**config.mk**
```make
export PLATFORM = asap7
export DESIGN_NAME = fetch_stage_flat
export DESIGN_NICKNAME = d
export VERILOG_FILES = /design/src/rtl/fetch_stage_pkg.sv /design/src/rtl/fetch_stage_if.sv /design/src/rtl/fetch_stage_next_pc.sv /design/src/rtl/fetch_stage.sv /design/src/flat_wrapper.sv
export SDC_FILE = /design/constraint.sdc
export NUM_CORES = 1
export LEC_CHECK = 0
export ABC_CLOCK_PERIOD_IN_PS = 790
export BUFFER_PORTS_ARGS = -buffer_cell BUFx2_ASAP7_75t_R
export CAP_MARGIN = 25
export CELL_PAD_IN_SITES_DETAIL_PLACEMENT = 1
export CELL_PAD_IN_SITES_GLOBAL_PLACEMENT = 2
export CORE_UTILIZATION = 39
export CORNER = BC
export DETAILED_ROUTE_END_ITERATION = 10
export PLACE_DENSITY_LB_ADDON = 0.08
export SKIP_CTS_REPAIR_TIMING = 1
export SYNTH_ARGS = -nofsm -noshare
export SYNTH_HDL_FRONTEND = slang
export SYNTH_SLANG_ARGS = --single-unit
export TNS_END_PERCENT = 20
```
**constraint.sdc**
```tcl
# times in ps, capacitances in fF
create_clock -name clk -period 790 [get_ports clk]
set_input_delay 158 -clock clk [delete_from_list [all_inputs] [get_ports clk]]
set_output_delay 158 -clock clk [all_outputs]
set_load 0.5 [all_outputs]
```
**src/rtl/fetch_stage_pkg.sv**
```systemverilog
// Shared encodings for the fetch stage: next-PC operations, branch opcodes
// and the nop word used to fill IF/ID bubbles.
package fetch_stage_pkg;

  localparam int NPC_OP_LENGTH = 2;

  typedef enum logic [NPC_OP_LENGTH-1:0] {
    NPC_PC4    = 2'b00,
    NPC_JUMP   = 2'b01,
    NPC_BRANCH = 2'b10,
    NPC_RSVD   = 2'b11
  } npc_op_e;

  localparam logic [5:0]  OP_BEQ = 6'b000100;
  localparam logic [5:0]  OP_BNE = 6'b000101;
  localparam logic [31:0] NOP_INSTR = 32'h0000_0000;

endpackage

```
**src/rtl/fetch_stage_if.sv**
```systemverilog
// Fetch-stage bus: instruction memory port, control/hazard inputs and the
// IF/ID register outputs. The slave side is the fetch stage itself.
interface fetch_stage_if;
  import fetch_stage_pkg::*;

  logic [31:0]              imem_addr;
  logic [31:0]              imem_rdata;
  logic [NPC_OP_LENGTH-1:0] npcOp;
  logic                     isRsRtEq;
  logic                     stallF;
  logic                     stallD;
  logic [31:0]              pcF;
  logic [31:0]              instrD;
  logic [31:0]              pcD;
  logic                     validD;
  logic                     redirectD;

  modport master (
    input  imem_addr, pcF, instrD, pcD, validD, redirectD,
    output imem_rdata, npcOp, isRsRtEq, stallF, stallD
  );

  modport slave (
    output imem_addr, pcF, instrD, pcD, validD, redirectD,
    input  imem_rdata, npcOp, isRsRtEq, stallF, stallD
  );

endinterface

```
**src/rtl/fetch_stage_next_pc.sv**
```systemverilog
// Combinational next-PC logic: branch/jump targets, branch decision,
// redirect flag and the PC to load on the next edge.
module next_pc
  import fetch_stage_pkg::*;
(
  input  logic [31:0]              i_pcF,
  input  logic [31:0]              i_pcD,
  input  logic [31:0]              i_instrD,
  input  logic                     i_validD,
  input  logic [NPC_OP_LENGTH-1:0] i_npcOp,
  input  logic                     i_isRsRtEq,
  input  logic                     i_stallF,
  input  logic                     i_stallD,
  output logic                     o_redirectD,
  output logic [31:0]              o_nextPc
);

  logic [31:0] w_pcDPlus4;
  logic [31:0] w_branchTarget;
  logic [31:0] w_jumpTarget;
  logic [5:0]  w_opcode;
  logic        w_isJump;
  logic        w_branchTaken;

  assign w_opcode       = i_instrD[31:26];
  assign w_pcDPlus4     = i_pcD + 32'd4;
  assign w_branchTarget = w_pcDPlus4 + {{14{i_instrD[15]}}, i_instrD[15:0], 2'b00};
  assign w_jumpTarget   = {w_pcDPlus4[31:28], i_instrD[25:0], 2'b00};
  assign w_isJump       = (i_npcOp == NPC_JUMP);

  always_comb begin
    w_branchTaken = 1'b0;
    if (i_npcOp == NPC_BRANCH) begin
      if (w_opcode == OP_BEQ)
        w_branchTaken = i_isRsRtEq;
      else if (w_opcode == OP_BNE)
        w_branchTaken = !i_isRsRtEq;
    end
  end

  // A stalled ID must not redirect: its operands may not be forwarded yet.
  assign o_redirectD = i_validD && !i_stallD && (w_isJump || w_branchTaken);

  always_comb begin
    o_nextPc = i_pcF + 32'd4;
    if (o_redirectD)
      o_nextPc = w_isJump ? w_jumpTarget : w_branchTarget;
    else if (i_stallF)
      o_nextPc = i_pcF;
  end

endmodule

```
**src/rtl/fetch_stage.sv**
```systemverilog
// MIPS instruction-fetch stage: PC register, instruction-memory address and
// the IF/ID pipeline register, with ID-resolved branch/jump redirect.
module fetch_stage
  import fetch_stage_pkg::*;
#(
  parameter logic [31:0] RESET_PC = 32'h0000_3000
) (
  input  logic          clk,
  input  logic          rst,
  fetch_stage_if.slave  io_bus
);

  logic [31:0] r_pcF;
  logic [31:0] r_instrD;
  logic [31:0] r_pcD;
  logic        r_validD;
  logic        w_redirectD;
  logic [31:0] w_nextPc;

  next_pc u_next_pc (
    .i_pcF       (r_pcF),
    .i_pcD       (r_pcD),
    .i_instrD    (r_instrD),
    .i_validD    (r_validD),
    .i_npcOp     (io_bus.npcOp),
    .i_isRsRtEq  (io_bus.isRsRtEq),
    .i_stallF    (io_bus.stallF),
    .i_stallD    (io_bus.stallD),
    .o_redirectD (w_redirectD),
    .o_nextPc    (w_nextPc)
  );

  always_ff @(posedge clk) begin
    if (rst) begin
      r_pcF    <= RESET_PC;
      r_instrD <= NOP_INSTR;
      r_pcD    <= 32'h0;
      r_validD <= 1'b0;
    end else begin
      r_pcF <= w_nextPc;
      // The wrong-path word fetched alongside a redirect is squashed here.
      if (!io_bus.stallD) begin
        if (w_redirectD) begin
          r_instrD <= NOP_INSTR;
          r_pcD    <= 32'h0;
          r_validD <= 1'b0;
        end else begin
          r_instrD <= io_bus.imem_rdata;
          r_pcD    <= r_pcF;
          r_validD <= 1'b1;
        end
      end
    end
  end

  assign io_bus.imem_addr = r_pcF;
  assign io_bus.pcF       = r_pcF;
  assign io_bus.instrD    = r_instrD;
  assign io_bus.pcD       = r_pcD;
  assign io_bus.validD    = r_validD;
  assign io_bus.redirectD = w_redirectD;

endmodule

```
**src/flat_wrapper.sv**
```systemverilog
// flat-port wrapper written by rule: the top's interface ports become plain ports
module fetch_stage_flat import fetch_stage_pkg::*;
#(
  parameter logic [31:0] RESET_PC = 32'h0000_3000
)
  (clk, rst, io_bus_imem_addr, io_bus_pcF, io_bus_instrD, io_bus_pcD, io_bus_validD, io_bus_redirectD, io_bus_imem_rdata, io_bus_npcOp, io_bus_isRsRtEq, io_bus_stallF, io_bus_stallD);
  fetch_stage_if io_bus_i ();
  input  logic clk;
  input  logic rst;
  output wire logic [$bits(io_bus_i.imem_addr)-1:0] io_bus_imem_addr;
  output wire logic [$bits(io_bus_i.pcF)-1:0] io_bus_pcF;
  output wire logic [$bits(io_bus_i.instrD)-1:0] io_bus_instrD;
  output wire logic [$bits(io_bus_i.pcD)-1:0] io_bus_pcD;
  output wire logic [$bits(io_bus_i.validD)-1:0] io_bus_validD;
  output wire logic [$bits(io_bus_i.redirectD)-1:0] io_bus_redirectD;
  input wire logic [$bits(io_bus_i.imem_rdata)-1:0] io_bus_imem_rdata;
  input wire logic [$bits(io_bus_i.npcOp)-1:0] io_bus_npcOp;
  input wire logic [$bits(io_bus_i.isRsRtEq)-1:0] io_bus_isRsRtEq;
  input wire logic [$bits(io_bus_i.stallF)-1:0] io_bus_stallF;
  input wire logic [$bits(io_bus_i.stallD)-1:0] io_bus_stallD;
  assign io_bus_imem_addr = io_bus_i.imem_addr;
  assign io_bus_pcF = io_bus_i.pcF;
  assign io_bus_instrD = io_bus_i.instrD;
  assign io_bus_pcD = io_bus_i.pcD;
  assign io_bus_validD = io_bus_i.validD;
  assign io_bus_redirectD = io_bus_i.redirectD;
  assign io_bus_i.imem_rdata = io_bus_imem_rdata;
  assign io_bus_i.npcOp = io_bus_npcOp;
  assign io_bus_i.isRsRtEq = io_bus_isRsRtEq;
  assign io_bus_i.stallF = io_bus_stallF;
  assign io_bus_i.stallD = io_bus_stallD;
  fetch_stage #(.RESET_PC(RESET_PC)) u_core (.clk(clk), .rst(rst), .io_bus(io_bus_i));
endmodule
```
==> results by group, run 1 <==
Status
  • Outcome: finished clean

Finish
  • Synthesis-to-layout area growth: 9.26%
  • Fin area: ~130 µm²
  • Commonest non-fill, non-tap cells in the layout: BUFx2 (168), INVx1 (107), AO21x1 (99)
  • Layout Nets: ~1200
  • Share of cells above drive strength 1: 40.9%
  • Ant diodes: 0
  • Most common cell after layout, fill and taps aside: BUFx2

Placed design
  • RePlAce Congestion: 0.576
  • Post-Place Setup Slack: ~310 ps
  • Post-place instance area: approximately 130 µm²
  • Port Buffers: roughly 170
  • DP HPWL: 2.49 mm

Drt
  • Iter 0 DRT Violations: 210
  • Vias per inst: 7.74
  • Via Count: approximately 10000
  • Drt drc: 0
  • Post-route ant nets: 0
  • Routed WL per cell: 2.64 µm
  • Drt pass-1 iters: 4
  • Final WL: 3.43 mm

Critical path
  • Critical path class: in -> out
  • CP arrival: ~310 ps
  • Max FO, Critical Path: 67
  • Data required time at the worst endpoint: 632 ps
  • Crit path launch type: input pin
  • Crit-path cells: BUFx2 -> OR3x2 -> INVx2 -> BUFx2
  • Crit. End Element: primary output
  • Crit-path slowest cell: BUFx2
  • Crit-path most repeated cell: BUFx2
  • Slowest cell delay on critical path: 71 ps

Timing
  • FMAX: around 2.1 GHz
  • Final Hold Slack: ~50 ps
  • Hold Vio Cnt, Final: 0
  • Clk_skew: approximately 5.3 ps
  • Worst-Margin Slew: roughly 210 ps
  • Fin crit period: roughly 470 ps
  • Unrepaired setup endpoints after global routing: no
  • Fin. max-slew vios: 0
  • Setup Viol. Count Final: 0
  • Final worst setup slack: between 300 and 400 ps
  • Setup TNS: 0 ps
  • Slew headroom: 33.3%
  • Period utilization: between 50% and 60%

Yosys
  • Syn_nets: around 1100
  • Synth Cell Area: ~120 µm²
  • Post-Syn Instances: ~1100
  • Synth Warn #: 1
  • Synth area leader: DFFHQNx1
  • Share of the synthesized area in the top cell type: 23.0%
  • Synth area leaders: DFFHQNx1 (23%), XNOR2x2 (9.0%), AO21x1 (7.1%)
  • Mean Syn Cell Area: about 0.11 µm²
  • Yosys cell types: 43
  • Sequential share of the synthesized area: 23.0%
  • Number of synthesized register bits: 97

Global routing
  • Largest net degree at the start of global routing: a little over 70
  • First-pass GRT wire length: slightly above 5 mm
  • Number of global-route vias before repair: 9375
  • GRT Overall Usage: about a tenth
  • Gr ovfl total: 0

Floorplanning
  • Initial Util: between 30% and 40%
  • Die Wd: 19.7 µm
  • Core Rows: 65
  • Full die area: between 300 and 400 µm²
  • Io pins: between 150 and 200
  • Core box area: 311 µm²
  • DIE HEIGHT: 19.7 µm

Worst hold path
  • Hold Crit Class: reg -> reg

Clock network
  • Clock Tree Root: BUFx4
  • CTS tree: built
  • CTS clk-pin slew, worst paths: 24 ps
  • Clock Sinks: 97
  • Latest clock arrival within the worst-skew pair: between 50 and 60 ps
  • CTS Buf Count: 9
  • H-tree depth: 3
  • Max Root-Sink Buffers: 2

Power
  • VDD IR-drop max: 0.972 mV
  • Pwr/cell area: between 3000 and 4000 mW/mm²
  • P_leak: approximately 90 nW

Job
  • Max cap viols: 0
==> critical path: cells and delay by family <==
family        cells  cell delay (ps)
simple gates      1               55
buf+inv           3               91
==> registers in the layout, indices dropped and copies added (netlist names) <==
name and count:
u_core.io_bus.imem_addr 32, u_core.io_bus.instrD 32, u_core.io_bus.pcD 32, u_core.io_bus.validD 1
==> worst paths after layout <==
kind,cells past startpoint,slack (ps),to,from
setup / recovery,4,318,io_bus_redirectD,io_bus_stallD
hold reg to reg,2,51,u_core.io_bus.imem_addr[1]$_SDFFE_PP0P_,u_core.io_bus.pcD[1]$_SDFFE_PP0N_
hold / removal,2,51,u_core.io_bus.imem_addr[1]$_SDFFE_PP0P_,u_core.io_bus.pcD[1]$_SDFFE_PP0N_
setup reg to reg,12,319,u_core.io_bus.imem_addr[30]$_SDFFE_PP0P_,u_core.io_bus.pcD[2]$_SDFFE_PP0N_
==> metrics by stage <==
step | total power, W | instances | utilization [%]
after floorplan | 0.000292 | 1081 | -
after global placement | 0.000312 | 1280 | 42.3
after detailed placement | 0.000312 | 1280 | 42.3
after CTS | 0.000452 | 1296 | 43.2
after global routing | 0.000462 | 1296 | 43.2
final | 0.000450 | 1296 | 43.2
==> kinds of logic (layout without fill, tap and decap cells) <==
group	Yosys count	in the layout	synth area share (%)
AO/OA/AOI/OAI	275	275	24.8
XOR/XNOR	80	80	10.5
adder cells (fa/ha/maj)	7	7	0.807
buffers and inverters	214	299	10.4
flip-flops	97	97	23.0
AND/OR/NAND/NOR	408	408	30.5
==> layer usage <==
layer	vias to the layer above	routed length, µm	GRT usage (%)
M7	-	0	0
M6	0	0	0
M5	0	86	2.13
M4	97	263	2.95
M3	471	1570	20.0
M2	5641	1510	26.0
M1	3826	-	-
==> synth_stat cells, drive strengths merged <==
library cell  count
OR3              91
AO22              2
OA211            24
AOI211            9
FA                1
AO31              4
MAJ               6
OA21             66
AND5              4
NAND3             5
OR2              21
AO211             2
INV             109
NAND2            40
AOI21            20
AND2             72
AO32              4
NOR3              7
OR5               8
NOR2             59
OR4              23
OA222             1
XNOR2            70
XOR2             10
BUF             105
AND3             68
OA31              2
AO21            100
OAI22             7
AND4             10
OAI21            21
OA22              2
AO221             5
AOI221            3
AOI22             2
DFFHQN           97
OA33              1
==> where the power goes <==
part           internal, W  switching [W]
Combinational    0.0000529      0.0000484
Clock            0.0000685      0.0000765
Sequential        0.000193      0.0000110
==> area by class of cell <==
type | instances | area [µm²]
sequential | 97 | 28.3
tap | 130 | 3.79
multi-input combinational | 770 | 81.8
fill | 2178 | 177
clock inverter | 4 | 0.831
inverter | 109 | 4.80
timing repair buffer | 174 | 12.8
clock buffer | 12 | 1.91
No activity file was read; power rests on OpenSTA's default activity.
==> run 2: changes to the inputs <==
ABC_AREA = 1   (was unset)
ABC_CLOCK_PERIOD_IN_PS = 433   (was 790)
CORE_UTILIZATION = 32   (was 39)
clock period = 433 ps   (was 790 ps; I/O delays follow)
==> run 2 against run 1 <==
Sequential power increased by 86%. Clock skew is 0.52 ps lower. Final cell count up 9.4%. Non-clock buffer count rose by 8. Clock power grew 63%. Core utilization shrank 7.0 points. First-iteration DRC count fell by 69%. Design area is 6.0% higher. Sequential share of layout area is 1.2 points lower. Combinational power grew 140%. Critical endpoint is now u_core.io_bus.imem_addr[22]$_SDFFE_PP0P_. Largest cell class unchanged.
==> results by group, run 2 <==
Status
  • Outcome: finished clean

Critical path
  • R2R Path End: u_core.io_bus.imem_addr[22]$_SDFFE_PP0P_
  • Data required time at the worst endpoint: about 480 ps
  • Slack of the worst reg-to-reg path: 79 ps
  • Critical path class: reg -> reg
  • CP arrival: around 400 ps
  • Reg-to-Reg Start: u_core.io_bus.pcD[6]$_SDFFE_PP0N_
  • Critical path startpoint: u_core.io_bus.pcD[6]$_SDFFE_PP0N_
  • Crit path launch type: flop
  • FF-to-FF path depth: 14
  • Crit. End Element: flop
  • Max FO, Critical Path: 6

Finish
  • Synthesis-to-layout area growth: 11.0%
  • Reg area: 28.3 µm²
  • Ant diodes: 0
  • Commonest non-fill, non-tap cells in the layout: INVx1 (184), BUFx2 (168), NAND2x1 (110)
  • Filler instances: approximately 2500
  • Most common cell after layout, fill and taps aside: INVx1
  • Layout Nets: 1307
  • Multi-input gate area: about 86 µm²
  • Share of cells above drive strength 1: about a third

Floorplanning
  • Io pins: roughly 170
  • Die Wd: around 22 µm
  • Core Rows: 73
  • DIE HEIGHT: approximately 22 µm
  • Initial Util: 32.6%
  • Core box area: a little under 400 µm²
  • Full die area: 484 µm²

Yosys
  • Post-Syn Instances: around 1200
  • Synth Warn #: 1
  • Mean Syn Cell Area: roughly 0.11 µm²
  • Top_reg_cell synth: DFFHQNx1
  • Synth area leader: DFFHQNx1
  • Synth Cell Area: between 100 and 150 µm²
  • Sequential share of the synthesized area: roughly 22%
  • Most common cell in the synthesized netlist: INVx1
  • Asr flop ratio synth: 0%
  • Number of synthesized register bits: 97
  • Yosys cell types: 31
  • Synth area leaders: DFFHQNx1 (22%), NAND2x1 (7.5%), NOR2x1 (7.2%)
  • Synth top cells by count: INVx1 (185), NAND2x1 (110), NOR2x1 (105), AO21x1 (99), DFFHQNx1 (97)
  • Share of the synthesized area in the top cell type: about 22%
  • Syn_nets: 1193

Drt
  • Drt pass-1 iters: 4
  • Routed WL per cell: between 2 and 3 µm
  • Iter 0 DRT Violations: 65
  • Final WL: roughly 3.8 mm
  • Via Count: just under 10000
  • Drt drc: 0
  • Post-route ant nets: 0
  • Vias per inst: around 6.9

Job
  • Max cap viols: 0

Clock network
  • Clock Sinks: 97
  • Clock Tree Root: BUFx4
  • CTS tree: built
  • CTS clk-pin slew, worst paths: around 23 ps
  • Max Root-Sink Buffers: 2
  • Latest clock arrival within the worst-skew pair: roughly 55 ps
  • CTS Buf Count: 9
  • H-tree depth: 3

Power
  • PnR Total Power: 0.000860 W
  • Internal power: between 0.0005 and 0.0006 W
  • Comb pwr share: between 20% and 30%
  • Seq pwr share: between 40% and 50%
  • Sw Share: approximately a third
  • P_leak: about 89 nW
  • Net switching power: around 0.00028 W
  • VDD IR-drop max: around 2.1 mV
  • Pwr/cell area: around 6000 mW/mm²
  • Clock share of power: 27.6%

Global routing
  • Gr ovfl total: 0
  • Largest net degree at the start of global routing: 66
  • GRT Overall Usage: roughly a tenth
  • First-pass GRT wire length: between 5 and 6 mm
  • Number of global-route vias before repair: between 9000 and 10000

Worst hold path
  • Hold Crit Class: reg -> reg
  • Min-delay src: u_core.io_bus.imem_addr[8]$_SDFFE_PP0P_
  • Hold Path Sink: u_core.io_bus.imem_addr[8]$_SDFFE_PP0P_
  • Hold Crit Depth: 1

Timing
  • Fin crit period: approximately 350 ps
  • Slew headroom: about half
  • Setup Viol. Count Final: 0
  • Unrepaired setup endpoints after global routing: no
  • Fin. max-slew vios: 0
  • Setup TNS: 0 ps
  • Worst-Margin Slew: about 160 ps
  • Hold Vio Cnt, Final: 0
  • Period utilization: around four fifths
  • Final Hold Slack: around 44 ps
  • FMAX: approximately 2.8 GHz
  • Clk_skew: ~4.8 ps

Placed design
  • RePlAce Congestion: roughly 0.55
  • Port Buffers: between 150 and 200
  • DP HPWL: around 3 mm
-- run 2: power groups by stage --
stage | clock [W] | combinational, W | sequential (W)
3_3_place_gp | 0 | 0.000246 | 0.000393
2_1_floorplan | 0 | 0.000193 | 0.000389
3_5_place_dp | 0 | 0.000247 | 0.000393
6_report | 0.000237 | 0.000243 | 0.000380
4_1_cts | 0.000244 | 0.000247 | 0.000380
5_1_grt | 0.000254 | 0.000257 | 0.000382
-- run 2: cell type report --
| class | count | share of cell area (%) |
|---|---|---|
| timing repair buffer | 182 | 9.48 |
| sequential | 97 | 19.9 |
| inverter | 190 | 5.91 |
| tap | 146 | 2.99 |
| multi-input combinational | 787 | 60.2 |
| clock inverter | 4 | 0.400 |
| clock buffer | 12 | 1.14 |
-- run 2: per-stage QoR --
| step | instances | setup WS (ps) | cell area [µm²] | util (%) |
|---|---|---|---|---|
| after floorplan | 1153 | 112 | 128 | - |
| after global placement | 1402 | 80.0 | 140 | 35.6 |
| after detailed placement | 1402 | 78.2 | 140 | 35.6 |
| after CTS | 1418 | 78.8 | 142 | 36.2 |
| after global routing | 1418 | 63.9 | 142 | 36.2 |
| final | 1418 | 78.6 | 142 | 36.2 |
-- run 2: critical path, cell delays in order, from the launching register on --
cell and delay [ps]:
DFFHQNx1 61, NOR2x1 25, NAND2x1 22, NOR2x2 20, NAND2x2 21, XOR2x2 30, XOR2x2 26, NAND2x1 19
NOR2x1 14, AOI21x1 17, NOR2x1 19, OR2x2 22, XOR2x1 19, AO21x1 20, AOI21x1 8
-- run 2: cells by family after synthesis --
family	share of synthesized area (%)
AO/OA/AOI/OAI	29.1
XOR/XNOR	8.08
adder cells (fa/ha/maj)	0.262
buffers and inverters	11.1
flip-flops	22.1
AND/OR/NAND/NOR	29.4
-- run 2: worst max-delay path by stage --
stage and end:
2_1_floorplan u_core.io_bus.imem_addr[22]$_SDFFE_PP0P_, 3_3_place_gp u_core.io_bus.imem_addr[22]$_SDFFE_PP0P_, 3_5_place_dp u_core.io_bus.imem_addr[22]$_SDFFE_PP0P_, 4_1_cts u_core.io_bus.imem_addr[22]$_SDFFE_PP0P_
5_1_grt u_core.io_bus.imem_addr[29]$_SDFFE_PP0P_, 6_report u_core.io_bus.imem_addr[22]$_SDFFE_PP0P_
-- run 2: layer usage --
metal	GRT usage (%)	wire [µm]	vias to the layer above
M2	20.3	1570	5489
M4	2.71	179	101
M5	1.79	93	0
M1	-	-	3874
M3	21.1	1970	308
M7	0	0	-
M6	0	0	0
==> run 3: changes to the inputs <==
ABC_AREA = 0   (was 1)
ABC_CLOCK_PERIOD_IN_PS = 350   (was 433)
CORE_UTILIZATION = 36   (was 32)
clock period = 350 ps   (was 433 ps; I/O delays follow)
==> run 3 against run 2 <==
Hold slack better by 3.1 ps. Die area is 13% lower. Global-route usage is 1.4 points higher. Largest cell class unchanged. Sequential power is 19% higher. Via count is 9.3% higher. Core utilization is 8.0 points higher. Clock skew is 0.27 ps higher. Largest power group unchanged. Total power is 15% higher. Design area is 5.1% higher. Final cell count is 3.2% higher. The flow now finishes with violations (setup timing). Register-to-register slack worse by 88 ps. First-iteration DRC count is 140% higher.
==> results by group, run 3 (synthesis results as in run 1) <==
Status
  • Outcome: finished with violations
  • Failing checks: setup timing

Drt
  • Drt pass-1 iters: 4
  • Via Count: between 10000 and 15000
  • Iter 0 DRT Violations: 159
  • Final WL: about 3.8 mm
  • Post-route ant nets: 0
  • Vias per inst: approximately 7.3
  • Routed WL per cell: 2.60 µm
  • Drt drc: 0

Placed design
  • Post-place instance area: 146 µm²
  • RePlAce Congestion: approximately 0.6
  • Port Buffers: approximately 170
  • Post-Place Setup Slack: -8.60 ps
  • Placed instance count: 1443
  • DP HPWL: a little over 3 mm

Critical path
  • Slowest cell delay on critical path: 46 ps
  • Max FO, Critical Path: 5
  • Data required time at the worst endpoint: 396 ps
  • Crit. End Element: flop
  • Critical path class: reg -> reg
  • CP arrival: between 400 and 500 ps
  • CP delay by family, top: simple AND/OR/NAND/NOR gates
  • Crit path launch type: flop
  • Buf/Inv on CP: 1
  • Crit-path cells: OR5x1 -> BUFx6f -> OR3x2 -> OR3x2 -> AO21x2 -> XNOR2x1 -> AND3x1 -> AO221x1 -> AO21x2 -> OR5x1 -> AND4x1 -> OA211x2 -> AOI211x1
  • Crit-path slowest cell: OR5x1

Timing
  • Hold Vio Cnt, Final: 0
  • Slew headroom: 59.4%
  • Fin crit period: 359 ps
  • Period utilization: 103%
  • Unrepaired setup endpoints after global routing: yes
  • Setup TNS: -26.7 ps
  • Setup Viol. Count Final: 5
  • Clk_skew: 5.05 ps
  • Final worst setup slack: -9.20 ps
  • Worst-Margin Slew: approximately 130 ps
  • Fin. max-slew vios: 0
  • FMAX: around 2.8 GHz

Finish
  • Filler instances: 2362
  • Ant diodes: 0
  • Layout Nets: about 1400
  • Fin area: between 100 and 150 µm²
  • Multi-input gate area: between 80 and 90 µm²
  • Final Instance Count excl. Fillers: 1464
  • Share of cells above drive strength 1: between 40% and 50%
  • Most common cell after layout, fill and taps aside: BUFx2
  • Synthesis-to-layout area growth: 21.7%
  • Reg area: about 28 µm²
  • Commonest non-fill, non-tap cells in the layout: BUFx2 (168), BUFx3 (159), INVx1 (107)

Floorplanning
  • Core box area: ~340 µm²
  • Initial Util: between 30% and 40%
  • Die Wd: about 20 µm
  • Core Rows: between 60 and 70
  • Full die area: 419 µm²
  • DIE HEIGHT: between 20 and 25 µm
  • Io pins: between 150 and 200

Power
  • VDD IR-drop max: between 2 and 2.5 mV
  • Pwr/cell area: around 6600 mW/mm²
  • PnR Total Power: 0.000987 W
  • P_leak: 114 nW

Clock network
  • Latest clock arrival within the worst-skew pair: 55 ps
  • Max Root-Sink Buffers: 2
  • CTS tree: built
  • CTS Buf Count: 9
  • Clock Sinks: between 90 and 100
  • Clock Tree Root: BUFx4
  • H-tree depth: 3
  • CTS clk-pin slew, worst paths: between 20 and 30 ps

Global routing
  • Largest net degree at the start of global routing: between 50 and 60
  • GRT Overall Usage: a little over a tenth
  • Number of global-route vias before repair: a little over 10000
  • First-pass GRT wire length: 5.66 mm
  • Gr ovfl total: 0

Job
  • Max cap viols: 0

Worst hold path
  • Hold Crit Class: in -> reg
run 3: stage by stage:
| stage | utilization [%] | hold WS, ps |
|---|---|---|
| final | 44.2 | 47.3 |
| after detailed placement | 43.1 | 50.3 |
| after global routing | 44.2 | 44.3 |
| after floorplan | - | 45.5 |
| after CTS | 43.8 | 45.2 |
| after global placement | 43.1 | 49.4 |
run 3: worst paths after layout:
check                           slack (ps)                                  endpoint  depth (start not counted)                              start
worst max register to register          -9  u_core.io_bus.imem_addr[31]$_SDFFE_PP0P_                         13  u_core.io_bus.pcD[6]$_SDFFE_PP0N_
worst min-delay path                    47      u_core.io_bus.instrD[1]$_SDFFE_PP0N_                          4               io_bus_imem_rdata[1]
worst max-delay path                    -9  u_core.io_bus.imem_addr[31]$_SDFFE_PP0P_                         13  u_core.io_bus.pcD[6]$_SDFFE_PP0N_
worst min register to register          52   u_core.io_bus.imem_addr[1]$_SDFFE_PP0P_                          2  u_core.io_bus.pcD[1]$_SDFFE_PP0N_
run 3: worst min-delay path, stage by stage:
cell,delay (ps)
BUFx2,10
AND3x1,11
AO21x1,12
AND2x2,13
run 3: power by group:
| part | switching, W | total [W] | internal (W) |
|---|---|---|---|
| sequential | 0.0000171 | 0.000452 | 0.000435 |
| combinational | 0.000124 | 0.000265 | 0.000140 |
| clock | 0.000187 | 0.000270 | 0.0000835 |
| total | 0.000328 | 0.000987 | 0.000659 |
run 3: cell type report:
class / count / area share, %
Timing Repair Buffer: 336 / 18.4
Clock buffer: 9 / 0.615
Clock inverter: 7 / 0.956
Sequential cell: 97 / 18.9
Inverter: 109 / 3.21
Tap cell: 136 / 2.65
Multi-Input combinational cell: 770 / 55.3
run 3: per-layer routing:
| metal | global-route usage [%] | vias to the layer above | routed length, µm |
|---|---|---|---|
| M6 | 0 | 0 | 0 |
| M4 | 2.97 | 93 | 260 |
| M5 | 2.05 | 0 | 85 |
| M7 | 0 | - | 0 |
| M1 | - | 4149 | - |
| M3 | 22.3 | 437 | 1860 |
| M2 | 25.8 | 5999 | 1610 |
